<file path="src/rtl/hamming_sec_scrubber.sv">
// hamming_sec_scrubber: background Hamming-SEC scrubber sharing the memory's single port with the host.
// Define SCRUB_STATS_EN to implement err_count/last_err_addr; otherwise both read as 0.
module hamming_sec_scrubber #(
   parameter int ADDR_W         = 4,
   parameter int CODE_W         = 12,
   parameter int SCRUB_INTERVAL = 256
) (
   input  logic              clk,
   input  logic              rst,
   input  logic              scrub_en,
   input  logic              host_req,
   output logic [ADDR_W-1:0] mem_addr,
   output logic              mem_wr_en,
   output logic [CODE_W-1:0] mem_wdata,
   input  logic [CODE_W-1:0] mem_rdata,
   output logic              scrub_active,
   output logic              pass_done,
   output logic              uncorr_flag,
   output logic [7:0]        err_count,
   output logic [ADDR_W-1:0] last_err_addr
);
   localparam int CNT_W = $clog2(SCRUB_INTERVAL + 1);
   localparam logic [CNT_W-1:0] CNT_LAST = CNT_W'(SCRUB_INTERVAL - 1);
   localparam logic [ADDR_W-1:0] ADDR_LAST = '1;
   typedef enum logic [2:0] {S_IDLE, S_WAIT, S_ISSUE, S_READ, S_CHECK, S_WRITE, S_NEXT} state_t;
   state_t r_state, w_next;
   logic [CNT_W-1:0]  r_cnt;
   logic [ADDR_W-1:0] r_addr;
   logic [CODE_W-1:0] r_rdata, r_corr, w_corr;
   logic [3:0]        w_syn;
   logic              r_uncorr, w_fix, w_own;
   always_comb begin
      w_syn = '0;
      for (int i = 0; i < CODE_W; i++)
         w_syn = w_syn ^ (r_rdata[i] ? 4'(i + 1) : 4'd0);
   end
   assign w_fix  = (w_syn != 4'd0) && (w_syn <= 4'(CODE_W));
   assign w_corr = w_fix ? r_rdata ^ (CODE_W'(1) << (w_syn - 4'd1)) : r_rdata;
   // Any host request outside ISSUE abandons the word; it is re-read since the host may have rewritten it.
   always_comb begin
      w_next = r_state;
      case (r_state)
         S_IDLE:  w_next = scrub_en ? S_WAIT : S_IDLE;
         S_WAIT:  w_next = !scrub_en ? S_IDLE : (r_cnt == CNT_LAST) ? S_ISSUE : S_WAIT;
         S_ISSUE: w_next = host_req ? S_ISSUE : S_READ;
         S_READ:  w_next = host_req ? S_ISSUE : S_CHECK;
         S_CHECK: w_next = host_req ? S_ISSUE : w_fix ? S_WRITE : S_NEXT;
         S_WRITE: w_next = host_req ? S_ISSUE : S_NEXT;
         S_NEXT:  w_next = !scrub_en ? S_IDLE : (r_addr == ADDR_LAST) ? S_WAIT : S_ISSUE;
         default: w_next = S_IDLE;
      endcase
   end
   always_ff @(posedge clk or negedge rst) begin
      if (!rst) begin
         r_state  <= S_IDLE;
         r_cnt    <= '0;
         r_addr   <= '0;
         r_rdata  <= '0;
         r_corr   <= '0;
         r_uncorr <= 1'b0;
      end else begin
         r_state <= w_next;
         r_cnt   <= (r_state == S_WAIT) ? r_cnt + 1'b1 : '0;
         r_addr  <= (r_state == S_WAIT) ? '0 : (r_state == S_NEXT) ? r_addr + 1'b1 : r_addr;
         if (r_state == S_READ && !host_req)
            r_rdata <= mem_rdata;
         if (r_state == S_CHECK && !host_req)
            r_corr <= w_corr;
         if (r_state == S_CHECK && !host_req && w_syn > 4'(CODE_W))
            r_uncorr <= 1'b1;
      end
   end
   assign w_own        = (r_state == S_ISSUE) || (r_state == S_READ) || (r_state == S_CHECK) || (r_state == S_WRITE);
   assign scrub_active = w_own && !host_req;
   assign mem_wr_en    = (r_state == S_WRITE) && !host_req;
   assign mem_addr     = r_addr;
   assign mem_wdata    = r_corr;
   assign pass_done    = (r_state == S_NEXT) && (r_addr == ADDR_LAST);
   assign uncorr_flag  = r_uncorr;
`ifdef SCRUB_STATS_EN
   logic [7:0]        r_err_count;
   logic [ADDR_W-1:0] r_last_err_addr;
   always_ff @(posedge clk or negedge rst) begin
      if (!rst) begin
         r_err_count     <= '0;
         r_last_err_addr <= '0;
      end else if (mem_wr_en) begin
         r_err_count     <= (r_err_count == 8'hFF) ? r_err_count : r_err_count + 8'd1;
         r_last_err_addr <= r_addr;
      end
   end
   assign err_count     = r_err_count;
   assign last_err_addr = r_last_err_addr;
`else
   assign err_count     = '0;
   assign last_err_addr = '0;
`endif
endmodule

</file>
<file path="config.mk">
export PLATFORM = ihp-sg13g2
export DESIGN_NAME = hamming_sec_scrubber
export DESIGN_NICKNAME = d
export VERILOG_FILES = /design/src/rtl/hamming_sec_scrubber.sv
export SDC_FILE = /design/constraint.sdc
export NUM_CORES = 1
export LEC_CHECK = 0
export BUFFER_PORTS_ARGS = -buffer_cell sg13g2_buf_2
export CORE_MARGIN = 30
export CORE_UTILIZATION = 35
export CTS_CLUSTER_DIAMETER = 200
export CTS_CLUSTER_SIZE = 7
export DETAILED_ROUTE_END_ITERATION = 6
export RECOVER_POWER = 25
export SYNTH_ARGS = -nofsm -noshare
export SYNTH_HDL_FRONTEND = slang
export SYNTH_SLANG_ARGS = --single-unit
</file>
<file path="constraint.sdc">
create_clock -name clk -period 1.69 [get_ports clk]
set_clock_uncertainty 0.15 [all_clocks]
set_input_delay 0.169 -clock clk [delete_from_list [all_inputs] [get_ports clk]]
set_output_delay 0.169 -clock clk [all_outputs]
set_load 0.05 [all_outputs]
</file>
Word-level counts from Yosys, hierarchy flattened
Cells that the tools add are included.

Output and inout port bits: 32. Word-level logic and storage cells: 73. Register bits: 41. Input bits: 16.

Magnitude comparators: 2. Shift-type cells: 1. Muxes and demuxes: 27. Reduce and logical (&&, ||, !) cells: 14. Eq/ne operators: 8. $add $sub $neg: 3. Bitwise gates (word level): 12.

Operators with widths (number): $mux W4 (7); $mux W3 (7); $pmux W3 S7 (1); $xor A4 B4 Y4 (4); $mux W2 (7); $mux W12 (1); $shl A1 B4 Y12 const A (1); $xor A12 B12 Y12 (1); $add A9 B1 Y9 const B (1); $eq A3 B3 Y1 const B (3); $eq A9 B8 Y1 const B (1); $mux W9 (1); $xor A3 B3 Y3 (3); $logic_and A1 B1 Y1 (7); $eq A3 B2 Y1 const B (2); $add A4 B1 Y4 const B (1); $eq A4 B4 Y1 const B (1); $gt A4 B4 Y1 const B (1); $le A4 B4 Y1 const B (1); $reduce_bool A4 Y1 (1); $sub A4 B1 Y4 const B (1); $xor A3 B4 Y4 (1); $eq A3 B1 Y1 const B (1); $logic_not A3 Y1 (1); other kinds (7) (11).

Longest topological paths before layout
Gate-level depths: netlist of the first run.

Word-level depth: 17. Mapped depth: 8. Mapped depth without buffers: 6.

Worst setup path after synthesis of the first run
OpenSTA, ideal clock, no wires.

Path type: register -> register. Start point: reg r_rdata[6]. End point: reg r_corr[10] (netlist: mem_wdata[10]). Path slack: 0.243 ns. Data arrival time: 1.168 ns. Library setup time: 0.128 ns. Cell stages (with the launch flop): 8. Path through: dfrbpq_1 > xor2_1 > xnor2_1 > xnor2_1 > buf_2 > nand4_1 > xor2_1 > o21ai_1.

Longest elaborated chain between the ends: 11. Elaborated cells on any way between the ends: 14. Those cells by class: add/sub: 1; order compare: 1; shift: 1; mux: 2; bitwise: 7; reduce/logical: 2.

Ends and longest elaborated chain: start: declaration (line 29) `logic [CODE_W-1:0] r_rdata, r_corr, w_corr;`; start signal: assignment (line 66) `r_rdata <= mem_rdata;`; $mux W3 (*) (line 35) `w_syn = w_syn ^ (r_rdata[i] ? 4'(i + 1) : 4'd0);`; $xor A3 B3 Y3 (*) (line 35); $xor A3 B4 Y4 (*) (line 35); $xor A4 B4 Y4 (*) (4 in a row) (line 35); $sub A4 B1 Y4 (line 38) `assign w_corr = w_fix ? r_rdata ^ (CODE_W'(1) << (w_syn - 4'd1)) : r_rdata;`; $shl A1 B4 Y12 (line 38); $xor A12 B12 Y12 (line 38); $mux W12 (*) (line 38); end signal: assignment (line 68) `r_corr <= w_corr;`; end: declaration (line 29).

Every way passes the cells marked *; elsewhere a longest branch is shown, timed or not. A chain may end at the register's enable or synchronous reset.

Final worst setup path of the first run
Start point: reg r_rdata[11]. End point: reg r_corr[5] (netlist: mem_wdata[5]).

Longest elaborated chain between the ends: 6. Elaborated cells on any way between the ends: 9. Those cells by class: add/sub: 1; order compare: 1; shift: 1; mux: 2; bitwise: 2; reduce/logical: 2.

Ends and longest elaborated chain (line): $mux W4 (*) (35); $xor A4 B4 Y4 (*) (35); $sub A4 B1 Y4 (38); $shl A1 B4 Y12 (38); $xor A12 B12 Y12 (38); $mux W12 (*) (38).

Marks and branches as above.

==> load_flow_metrics.sql, run 1 <==
INSERT INTO impl_metrics (metric_group, metric, value, unit) VALUES
('status', 'outcome', 'completed', ''),
('layout', 'postLayoutCoreUtil', '41.92', '%'),
('route', 'dr.first_iter.drc_count', '68', ''),
('run', 'max-cap-violations', '0', ''),
('logic_synthesis', 'synth.top_cells.by_area', 'dfrbpq_1, xnor2_1, xor2_1, mux2_1, o21ai_1', ''),
('layout', 'final_net_count', '305', ''),
('route', 'wl_per_cell', '24.87', 'um'),
('power', 'vdd_drop_max', '19.58', 'mV'),
('logic_synthesis', 'synth_cell_types', '30', ''),
('die', 'floorplan.io_pins', '48', ''),
('die', 'floorplan.rows', '28', ''),
('cts', 'cts_inserted_buffers', '9', ''),
('global_routing', 'grt_start_max_net_pins', '9', ''),
('layout', 'antenna_cells_inserted', '0', ''),
('global_routing', 'globalRouteOverflowTotal', '0', ''),
('cts', 'clock_latency', '230', 'ps'),
('power', 'standby_leakage_power', '425.3', 'nW'),
('global_routing', 'gr-usage-all-layers', '3.686', '%'),
('sta', 'finalCritPeriodShare', '93.91', '%'),
('worst_setup_path', 'end_kind', 'flop', ''),
('logic_synthesis', 'yosysTopAreaCell', 'dfrbpq_1', ''),
('logic_synthesis', 'netlist_top_cells_count', 'dfrbpq_1, xnor2_1, o21ai_1', ''),
('logic_synthesis', 'seq_area_frac_synth', '50.92', '%'),
('worst_setup_path', 'timing.critical_path.cells', 'xor2_1 > xor2_1 > xnor2_1 > buf_1 > nor4_1 > xnor2_1 > o21ai_1', ''),
('route', 'drt_first_pass_iters', '4', ''),
('route', 'ant_nets', '0', ''),
('placement', 'hpwlAfterDp', '5.930', 'mm'),
('cts', 'clock_path_buffers', '2', ''),
('layout', 'filler_cell_count', '705', ''),
('worst_setup_path', 'critical_path.slowest_cell', 'dfrbpq_1', ''),
('global_routing', 'antenna_found_initial', '0', ''),
('worst_setup_path', 'timing.setup.critical_path_class', 'flop to flop', ''),
('cts', 'clock_tree.htree_level_count', '3', ''),
('route', 'detail_route.drc_violations', '0', ''),
('cts', 'clkSlewWorstSetupHoldPaths', '40', 'ps'),
('layout', 'flow.area_growth_from_synthesis', '18.77', '%'),
('worst_setup_path', 'timing.critical_path.from_type', 'flop', ''),
('die', 'taps', '0', ''),
('logic_synthesis', 'synth_top_area_share', '50.92', '%'),
('power', 'power_per_cell_area', '1029', 'mW/mm^2'),
('layout', 'post_route_cells_drive_above_1_share', '11.22', '%'),
('worst_setup_path', 'timing.critical_path.slowest_cell_delay', '240', 'ps'),
('route', 'vias', '1683', ''),
('placement', 'routabilityCongestion', '0.5073', ''),
('sta', 'final-hold-violation-count', '0', ''),
('sta', 'setup_repair_after_global_routing_missed_its_margin', 'false', ''),
('die', 'core_area', '0.01118', 'sq mm'),
('die', 'start_util', '35.29', '%'),
('route', 'routed_via_density', '5.724', ''),
('sta', 'setup_total_negative_slack', '0', 'ps'),
('logic_synthesis', 'syn_avg_cell_area', '18.18', 'sq um'),
('sta', 'finalSetupViolations', '0', ''),
('sta', 'max_slew.worst_pin.slew', '299.0', 'ps'),
('die', 'floorplan.die_area', '0.02761', 'sq mm'),
('cts', 'postCtsResizedCells', '0', ''),
('sta', 'timing.slew.headroom', '88.07', '%'),
('die', 'die_h', '166.2', 'um'),
('cts', 'cts_num_sinks', '41', ''),
('cts', 'tritoncts_clock_tree', 'built', ''),
('sta', 'final.min_clock_period', '1587', 'ps'),
('logic_synthesis', 'synth.yosys.warnings', '1', ''),
('logic_synthesis', 'synth-seq-cells', '41', ''),
('logic_synthesis', 'synth.most_common_cell', 'dfrbpq_1', ''),
('placement', 'portBuffers', '35', ''),
('route', 'totalWireLength', '7.312', 'mm'),
('sta', 'maxClockFrequency', '630.1', 'MHz'),
('global_routing', 'global_route_wire_length_before_repair', '11.18', 'mm'),
('worst_setup_path', 'critPathRequiredTime', '1650', 'ps'),
('worst_setup_path', 'worst-endpoint-arrival', '1550', 'ps'),
('sta', 'timing_max_transition_violations_final', '0', ''),
('die', 'die_width', '166.2', 'um'),
('global_routing', 'grt_pass1_vias', '1735', ''),
('cts', 'clock_tree.root_cell', 'buf_4', ''),
('hold_path', 'kind_of_path_behind_the_tightest_hold_check', 'primary input to flop', ''),
('logic_synthesis', 'syn-instance-count', '217', ''),
('worst_setup_path', 'critical_path_peak_fanout', '7', ''),
('sta', 'fanout_violations', '0', ''),
('logic_synthesis', 'synth_ff_type', 'dfrbpq_1', ''),
('logic_synthesis', 'syn_area', '0.003945', 'sq mm');
## flip-flops by register name (all words and copies together) (netlist names)
register,count
mem_wdata,12
r_rdata,12
r_cnt,9
mem_addr,4
r_state,3
uncorr_flag,1
## power by group
part	switching, mW	internal [mW]
Clock	0.225	0.208
Combinational	1.50	0.927
Sequential	0.181	1.78
Total	1.91	2.91
## area by class of cell
class                      instances  area, sq um  area share (%)
sequential                        41         2009           42.87
multi-input combinational        154         1740           37.14
timing repair buffer              69        669.5           14.29
clock buffer                       9        130.6           2.789
tie                               12        87.09           1.859
clock inverter                     7        38.10          0.8133
inverter                           2        10.89          0.2324
## metal layers
layer	vias to the layer above	GRT usage [%]	routed length, um
Metal1	902	-	-
Metal2	742	9.001	3698
Metal3	39	6.063	3363
Metal4	0	0	250
Metal5	-	0	0
## cell usage in the layout, fill, tap and decap left out, types with 2 or more instances in the layout
cell and count:
nand2b_1 5, dfrbpq_1 41, buf_1 32, nand2_1 19
inv_1 9, and2_1 4, or2_1 2, o21ai_1 21
tielo 12, xor2_1 18, nand3_1 4, dlygate4sd3_1 14
nor4_1 6, xnor2_1 22, mux2_1 13, nor2b_1 4
buf_4 9, nor3_1 2, a21oi_1 5, nor2_1 13
and4_1 2, nand4_1 9, buf_2 23
## kinds of logic after synthesis
| logic type | Yosys count | share of synthesized area (%) |
|---|---|---|
| other | 1 | 0.1840 |
| muxes | 14 | 6.486 |
| xor gates and xnor gates | 40 | 14.72 |
| and+or+nand+nor | 72 | 16.24 |
| DFF | 41 | 50.92 |
| AOI/OAI and AO/OA | 28 | 6.670 |
| buffers and inverters | 21 | 4.784 |
## through the flow
step	hold slack, ps	total power [mW]	cells	setup slack (ps)	area (sq um)
2_1_floorplan	71.72	3.830	228	243.1	4024
3_3_place_gp	124.1	4.326	262	140.8	4297
3_5_place_dp	128.4	4.371	262	84.73	4297
4_1_cts	2.047	4.827	291	69.63	4678
5_1_grt	83.36	5.110	294	19.38	4685
6_report	97.44	4.819	294	103.0	4685
## critical path, delay by kind of cell (launching register included)
kind	cells	cell delay [ps]
xor gates and xnor gates	4	690
DFF	1	240
and+or+nand+nor	1	200
buffers and inverters	1	130
AOI/OAI and AO/OA	1	70
## timing repair
action / CTS / global route
setup endpoints to repair: 0 / 4
setup buffers: 0 / 2
hold buffers: 13 / 1
endpoints found under the hold margin: 13 / 3
## worst paths after layout
| check | end | cells past startpoint | slack (ps) | start |
|---|---|---|---|---|
| min | r_state[1] | 5 | 100 | scrub_en |
| max | mem_wdata[5] | 7 | 100 | r_rdata[11] |
| min in group asynchronous | r_cnt[3] | 2 | 440 | rst |
| max in group asynchronous | r_rdata[8] | 4 | 530 | rst |
| min reg2reg | mem_wdata[3] | 2 | 140 | mem_wdata[3] |
| max reg2reg | mem_wdata[5] | 7 | 100 | r_rdata[11] |
Note: power is estimated with default switching activity, not from simulation.
==> run 2: changes to the inputs <==
==> constraint.sdc (replaced) <==
create_clock -name clk -period 1.69 [get_ports clk]
set_clock_uncertainty 0.15 [all_clocks]
set_input_delay 0.338 -clock clk [delete_from_list [all_inputs] [get_ports clk]]
set_output_delay 0.338 -clock clk [all_outputs]
set_load 0.05 [all_outputs]
==> run 2 against run 1 <==
Clock power hardly changed; non-clock buffer count decreased by 16; design area shrank 4.3%; global-route usage is 0.11 points lower; first-iteration DRC count grew 22%; wire length shrank 2.4%; combinational power decreased by 2%; power is 1.2% lower; register-to-register slack improved by 20 ps; maximum frequency rose by 1.5%; flip-flop and latch count unchanged; via count decreased by 6.4%.
==> load_flow_metrics.sql, run 2 (synthesis results as in run 1) <==
INSERT INTO impl_metrics (metric_group, metric, value, unit) VALUES
('layout', 'antenna_cells_inserted', '0', ''),
('power', 'vdd_drop_max', '10.65', 'mV'),
('sta', 'max_slew.worst_pin.slew', '345.0', 'ps'),
('cts', 'clkSlewWorstSetupHoldPaths', '40', 'ps'),
('power', 'switching_share', '38.98', '%'),
('die', 'die_h', '166.2', 'um'),
('worst_setup_path', 'critPathRequiredTime', '1640', 'ps'),
('power', 'power_per_cell_area', '1062', 'mW/mm^2'),
('power', 'power.share.clock', '9.1', '%'),
('placement', 'routabilityCongestion', '0.5054', ''),
('power', 'power.net_switching', '1.856', 'mW'),
('sta', 'fin_ws', '126.2', 'ps'),
('sta', 'maxClockFrequency', '639.5', 'MHz'),
('cts', 'ctsHoldBuffers', '0', ''),
('worst_setup_path', 'timing.setup.critical_path_class', 'flop to flop', ''),
('global_routing', 'gr-usage-all-layers', '3.577', '%'),
('route', 'routed_via_density', '5.665', ''),
('layout', 'layout.cells.most_common', 'dfrbpq_1', ''),
('sta', 'final.min_clock_period', '1564', 'ps'),
('cts', 'postCtsResizedCells', '0', ''),
('status', 'outcome', 'completed', ''),
('run', 'max-cap-violations', '0', ''),
('sta', 'timing_max_transition_violations_final', '0', ''),
('global_routing', 'globalRouteOverflowTotal', '0', ''),
('cts', 'cts_num_sinks', '41', ''),
('hold_path', 'kind_of_path_behind_the_tightest_hold_check', 'flop to flop', ''),
('die', 'floorplan.io_pins', '48', ''),
('sta', 'finalCritPeriodShare', '92.53', '%'),
('cts', 'tritoncts_clock_tree', 'built', ''),
('route', 'wl_per_cell', '25.66', 'um'),
('cts', 'clock_tree.root_cell', 'buf_4', ''),
('die', 'floorplan.rows', '28', ''),
('cts', 'clock_latency', '230', 'ps'),
('cts', 'clock_path_buffers', '2', ''),
('sta', 'setup_total_negative_slack', '0', 'ps'),
('power', 'standby_leakage_power', '433.8', 'nW'),
('route', 'vias', '1575', ''),
('worst_setup_path', 'end_kind', 'flop', ''),
('placement', 'hpwlAfterDp', '5.671', 'mm'),
('route', 'dr.first_iter.drc_count', '83', ''),
('layout', 'final_net_count', '289', ''),
('power', 'p_int', '2.905', 'mW'),
('placement', 'preCtsSetupSlack', '130.0', 'ps'),
('cts', 'clock_tree.htree_level_count', '3', ''),
('route', 'ant_nets', '0', ''),
('power', 'power.sequential.fraction', '41.1', '%'),
('die', 'core_area', '0.01118', 'sq mm'),
('die', 'floorplan.die_area', '0.02761', 'sq mm'),
('die', 'die_width', '166.2', 'um'),
('route', 'detail_route.drc_violations', '0', ''),
('global_routing', 'antenna_found_initial', '0', ''),
('global_routing', 'global_route_wire_length_before_repair', '10.93', 'mm'),
('worst_setup_path', 'timing.critical_path.from_type', 'flop', ''),
('sta', 'timing.slew.headroom', '86.24', '%'),
('worst_setup_path', 'critical_path_peak_fanout', '8', ''),
('sta', 'setup_repair_after_global_routing_missed_its_margin', 'false', ''),
('placement', 'portBuffers', '35', ''),
('die', 'start_util', '35.29', '%'),
('layout', 'post_route_cells_drive_above_1_share', '16.91', '%'),
('layout', 'flow.area_growth_from_synthesis', '13.62', '%'),
('sta', 'fanout_violations', '0', ''),
('sta', 'final-hold-violation-count', '0', ''),
('sta', 'finalSetupViolations', '0', ''),
('die', 'taps', '0', ''),
('layout', 'final_cell_mix', 'dfrbpq_1, buf_2, xnor2_1, o21ai_1, nand2_1', ''),
('global_routing', 'grt_pass1_vias', '1632', ''),
('cts', 'cts_inserted_buffers', '9', ''),
('route', 'totalWireLength', '7.134', 'mm'),
('global_routing', 'grt_start_max_net_pins', '9', ''),
('route', 'drt_first_pass_iters', '4', ''),
('power', 'comb_power_share', '49.8', '%'),
('worst_setup_path', 'worst-endpoint-arrival', '1510', 'ps');
## run 2: cell types whose count changed in the layout (fill, tap and decap cells not counted)
cell,previous run,this run
buf_1,32,16
buf_8,0,1
buf_2,23,36
dlygate4sd3_1,14,0
## run 2: per-layer routing
| layer | part of all wire, % | vias to the layer above | routed length [um] | global-route usage, % |
|---|---|---|---|---|
| Metal1 | - | 868 | - | - |
| Metal2 | 53 | 697 | 3786 | 8.601 |
| Metal3 | 46 | 10 | 3313 | 5.989 |
| Metal4 | 0.48 | 0 | 34 | 0 |
| Metal5 | 0 | - | 0 | 0 |
## run 2: worst max-delay path: stages (launching register included)
cell	delay [ps]
dfrbpq_1	250
xnor2_1	160
xor2_1	170
xnor2_1	280
nand4_1	190
xor2_1	150
o21ai_1	90
## run 2: metrics by stage
step	std cells	power (mW)	hold WS [ps]	cell area, sq um	util, %
6_report	278	4.761	135.5	4482	40.10
2_1_floorplan	228	3.830	130.9	4024	-
5_1_grt	278	5.074	115.0	4482	40.10
3_3_place_gp	261	4.323	125.2	4311	38.57
3_5_place_dp	261	4.340	127.4	4311	38.57
4_1_cts	277	4.776	124.5	4480	40.08
## run 2: power groups by stage
stage / clock [mW] / combinational (mW) / sequential [mW]
2_1_floorplan: 0 / 1.64 / 2.19
3_3_place_gp: 0 / 2.34 / 1.98
3_5_place_dp: 0 / 2.36 / 1.98
4_1_cts: 0.449 / 2.36 / 1.97
5_1_grt: 0.492 / 2.59 / 1.99
6_report: 0.434 / 2.37 / 1.96
## run 2: path summary, 6_finish.rpt
| path | slack, ps | start | end | cells past startpoint |
|---|---|---|---|---|
| min | 140 | mem_wdata[2] | mem_wdata[2] | 2 |
| max | 130 | r_rdata[8] | mem_wdata[7] | 6 |
| max reg2reg | 130 | r_rdata[8] | mem_wdata[7] | 6 |
| min in group asynchronous | 260 | rst | r_cnt[3] | 1 |
| max in group asynchronous | 640 | rst | mem_wdata[2] | 3 |
| min reg2reg | 140 | mem_wdata[2] | mem_wdata[2] | 2 |
## run 2: layout make-up
class / instances / area, sq um
inverters: 2 / 10.89
multi-input cells: 154 / 1740
repair buffers: 53 / 466.3
fillers: 718 / 6695
flip-flops and latches: 41 / 2009
tie cells: 12 / 87.09
clock buffers: 9 / 130.6
clock inverters: 7 / 38.10
## run 2: what timing repair did
item / 4_1_cts / 5_1_grt
endpoints found under the setup margin: 0 / 1
hold endpoints to repair: 0 / 0
setup buffers: 0 / 1
==> run 3: changes to the inputs <==
--- a/config.mk
+++ b/config.mk
@@ -7,10 +7,11 @@
 export LEC_CHECK = 0
 export BUFFER_PORTS_ARGS = -buffer_cell sg13g2_buf_2
 export CORE_MARGIN = 30
-export CORE_UTILIZATION = 35
+export CORE_UTILIZATION = 55
 export CTS_CLUSTER_DIAMETER = 200
 export CTS_CLUSTER_SIZE = 7
 export DETAILED_ROUTE_END_ITERATION = 6
+export PLACE_DENSITY = 0.81
 export RECOVER_POWER = 25
 export SYNTH_ARGS = -nofsm -noshare
 export SYNTH_HDL_FRONTEND = slang
==> run 3 against run 2 <==
Wire length is 2.2% lower; hold slack worse by 3.9 ps; sequential share of layout area hardly changed; die area is 24% lower; highest routed layer unchanged.
==> load_flow_metrics.sql, run 3 (synthesis results as in run 1) <==
INSERT INTO impl_metrics (metric_group, metric, value, unit) VALUES
('status', 'outcome', 'completed', ''),
('layout', 'filler_cell_count', '360', ''),
('sta', 'finalCritPeriodShare', '95.02', '%'),
('layout', 'layout.cells.most_common', 'dfrbpq_1', ''),
('route', 'ant_nets', '0', ''),
('worst_setup_path', 'critPathRequiredTime', '1620', 'ps'),
('route', 'detailroute.wirelength.metal3', '3.254', 'mm'),
('die', 'floorplan.rows', '22', ''),
('global_routing', 'antenna_found_initial', '0', ''),
('sta', 'maxClockFrequency', '622.8', 'MHz'),
('cts', 'clkSlewWorstSetupHoldPaths', '40', 'ps'),
('route', 'metal2_length', '3.629', 'mm'),
('route', 'drt_first_pass_iters', '4', ''),
('placement', 'number_of_placed_cells_counting_well_taps', '261', ''),
('global_routing', 'grt_pass1_vias', '1730', ''),
('route', 'totalWireLength', '6.980', 'mm'),
('placement', 'preCtsSetupSlack', '60.85', 'ps'),
('route', 'vias', '1606', ''),
('worst_setup_path', 'worst-endpoint-arrival', '1540', 'ps'),
('cts', 'clock_tree.root_cell', 'buf_4', ''),
('worst_setup_path', 'critical_path_peak_fanout', '8', ''),
('die', 'start_util', '56.47', '%'),
('sta', 'fin_ws', '84.25', 'ps'),
('placement', 'hpwlAfterDp', '5.573', 'mm'),
('run', 'max-cap-violations', '0', ''),
('power', 'power_per_cell_area', '1085', 'mW/mm^2'),
('global_routing', 'gr-usage-all-layers', '4.457', '%'),
('sta', 'timing.slew.headroom', '87.46', '%'),
('placement', 'routabilityCongestion', '0.5203', ''),
('sta', 'final-hold-violation-count', '0', ''),
('global_routing', 'global_route_wire_length_before_repair', '10.66', 'mm'),
('worst_setup_path', 'timing.setup.critical_path_class', 'flop to flop', ''),
('hold_path', 'kind_of_path_behind_the_tightest_hold_check', 'flop to flop', ''),
('cts', 'clock_latency', '220', 'ps'),
('sta', 'finalSetupViolations', '0', ''),
('cts', 'clock_tree.htree_level_count', '3', ''),
('sta', 'max_slew.worst_pin.slew', '314.4', 'ps'),
('cts', 'cts_inserted_buffers', '9', ''),
('die', 'core_area', '0.006985', 'sq mm'),
('placement', 'portBuffers', '35', ''),
('die', 'taps', '0', ''),
('placement', 'postPlaceCellArea', '0.004289', 'sq mm'),
('die', 'floorplan.die_area', '0.02093', 'sq mm'),
('layout', 'antenna_cells_inserted', '0', ''),
('route', 'metal4WireLength', '96', 'um'),
('cts', 'cts_setup_buffers', '0', ''),
('cts', 'clock_path_buffers', '2', ''),
('cts', 'cts_num_sinks', '41', ''),
('layout', 'layout.cell_area.non_filler', '0.004480', 'sq mm'),
('global_routing', 'grt_start_max_net_pins', '9', ''),
('cts', 'ctsHoldBuffers', '0', ''),
('die', 'floorplan.io_pins', '48', ''),
('layout', 'final_cell_mix', 'dfrbpq_1, buf_2, xnor2_1, o21ai_1', ''),
('worst_setup_path', 'timing.critical_path.from_type', 'flop', ''),
('sta', 'timing_max_transition_violations_final', '0', ''),
('layout', 'multi_input_comb_area', '0.001740', 'sq mm'),
('layout', 'final_net_count', '291', ''),
('global_routing', 'globalRouteOverflowTotal', '0', ''),
('route', 'wl_per_cell', '24.93', 'um'),
('sta', 'final.min_clock_period', '1606', 'ps'),
('power', 'standby_leakage_power', '177.8', 'nW'),
('layout', 'sequential_cell_area', '0.002009', 'sq mm'),
('route', 'routed_via_density', '5.736', ''),
('cts', 'postCtsResizedCells', '0', ''),
('layout', 'final_cells', '280', ''),
('layout', 'flow.area_growth_from_synthesis', '13.57', '%'),
('power', 'vdd_drop_max', '18.66', 'mV'),
('layout', 'post_route_cells_drive_above_1_share', '16.43', '%'),
('cts', 'tritoncts_clock_tree', 'built', ''),
('die', 'die_h', '144.7', 'um'),
('route', 'dr.first_iter.drc_count', '47', ''),
('die', 'die_width', '144.7', 'um'),
('worst_setup_path', 'end_kind', 'flop', ''),
('route', 'detail_route.drc_violations', '0', ''),
('sta', 'fanout_violations', '0', '');
[run 3: cell types whose count changed in the layout (fill, tap and decap cells not counted)]
cell and change:
buf_1 +3, buf_8 -1
[run 3: final cells by class]
| type | instances | area share [%] |
|---|---|---|
| repair buffers | 55 | 10.37 |
| flip-flops and latches | 41 | 44.84 |
| tie cells | 12 | 1.944 |
| clock inverters | 7 | 0.8505 |
| clock buffers | 9 | 2.916 |
| inverters | 2 | 0.2430 |
| multi-input cells | 154 | 38.84 |
[run 3: routing by layer]
metal   part of all wire (%)  GRT usage [%]
Metal2                    52          10.85
Metal3                    47          7.360
Metal4                   1.4              0
Metal5                     0              0
[run 3: path summary, 6_finish.rpt]
path / cells after the start / from / endpoint / slack, ps
max in group asynchronous: 2 / rst / r_rdata[0] / 850
worst max-delay path: 7 / r_rdata[6] / mem_wdata[5] / 80
worst min-delay path: 2 / mem_wdata[1] / mem_wdata[1] / 130
worst max register to register: 7 / r_rdata[6] / mem_wdata[5] / 80
worst min register to register: 2 / mem_wdata[1] / mem_wdata[1] / 130
min in group asynchronous: 1 / rst / r_state[0] / 250
[run 3: where the power goes]
group,switching [mW],total [mW],internal [mW]
clock network,0.219,0.428,0.208
registers,0.187,1.96,1.78
logic,1.49,2.47,0.977
[run 3: critical path, stage by stage, from the launching register on]
cell and delay, ps:
dfrbpq_1 250, xor2_1 170, xnor2_1 140, xnor2_1 170, buf_2 150, nor4_1 210, xnor2_1 110, o21ai_1 120
[run 3: through the flow]
step                setup TNS [ps]  utilization (%)  power, mW  hold slack [ps]
floorplan                        0                -      3.830            130.9
global placement                 0            61.40      4.280            121.9
detailed placement               0            61.40      4.338            124.9
CTS                              0            63.82      4.769            136.9
global route                -20.75            64.13      5.134            133.0
finish                           0            64.13      4.860            131.6
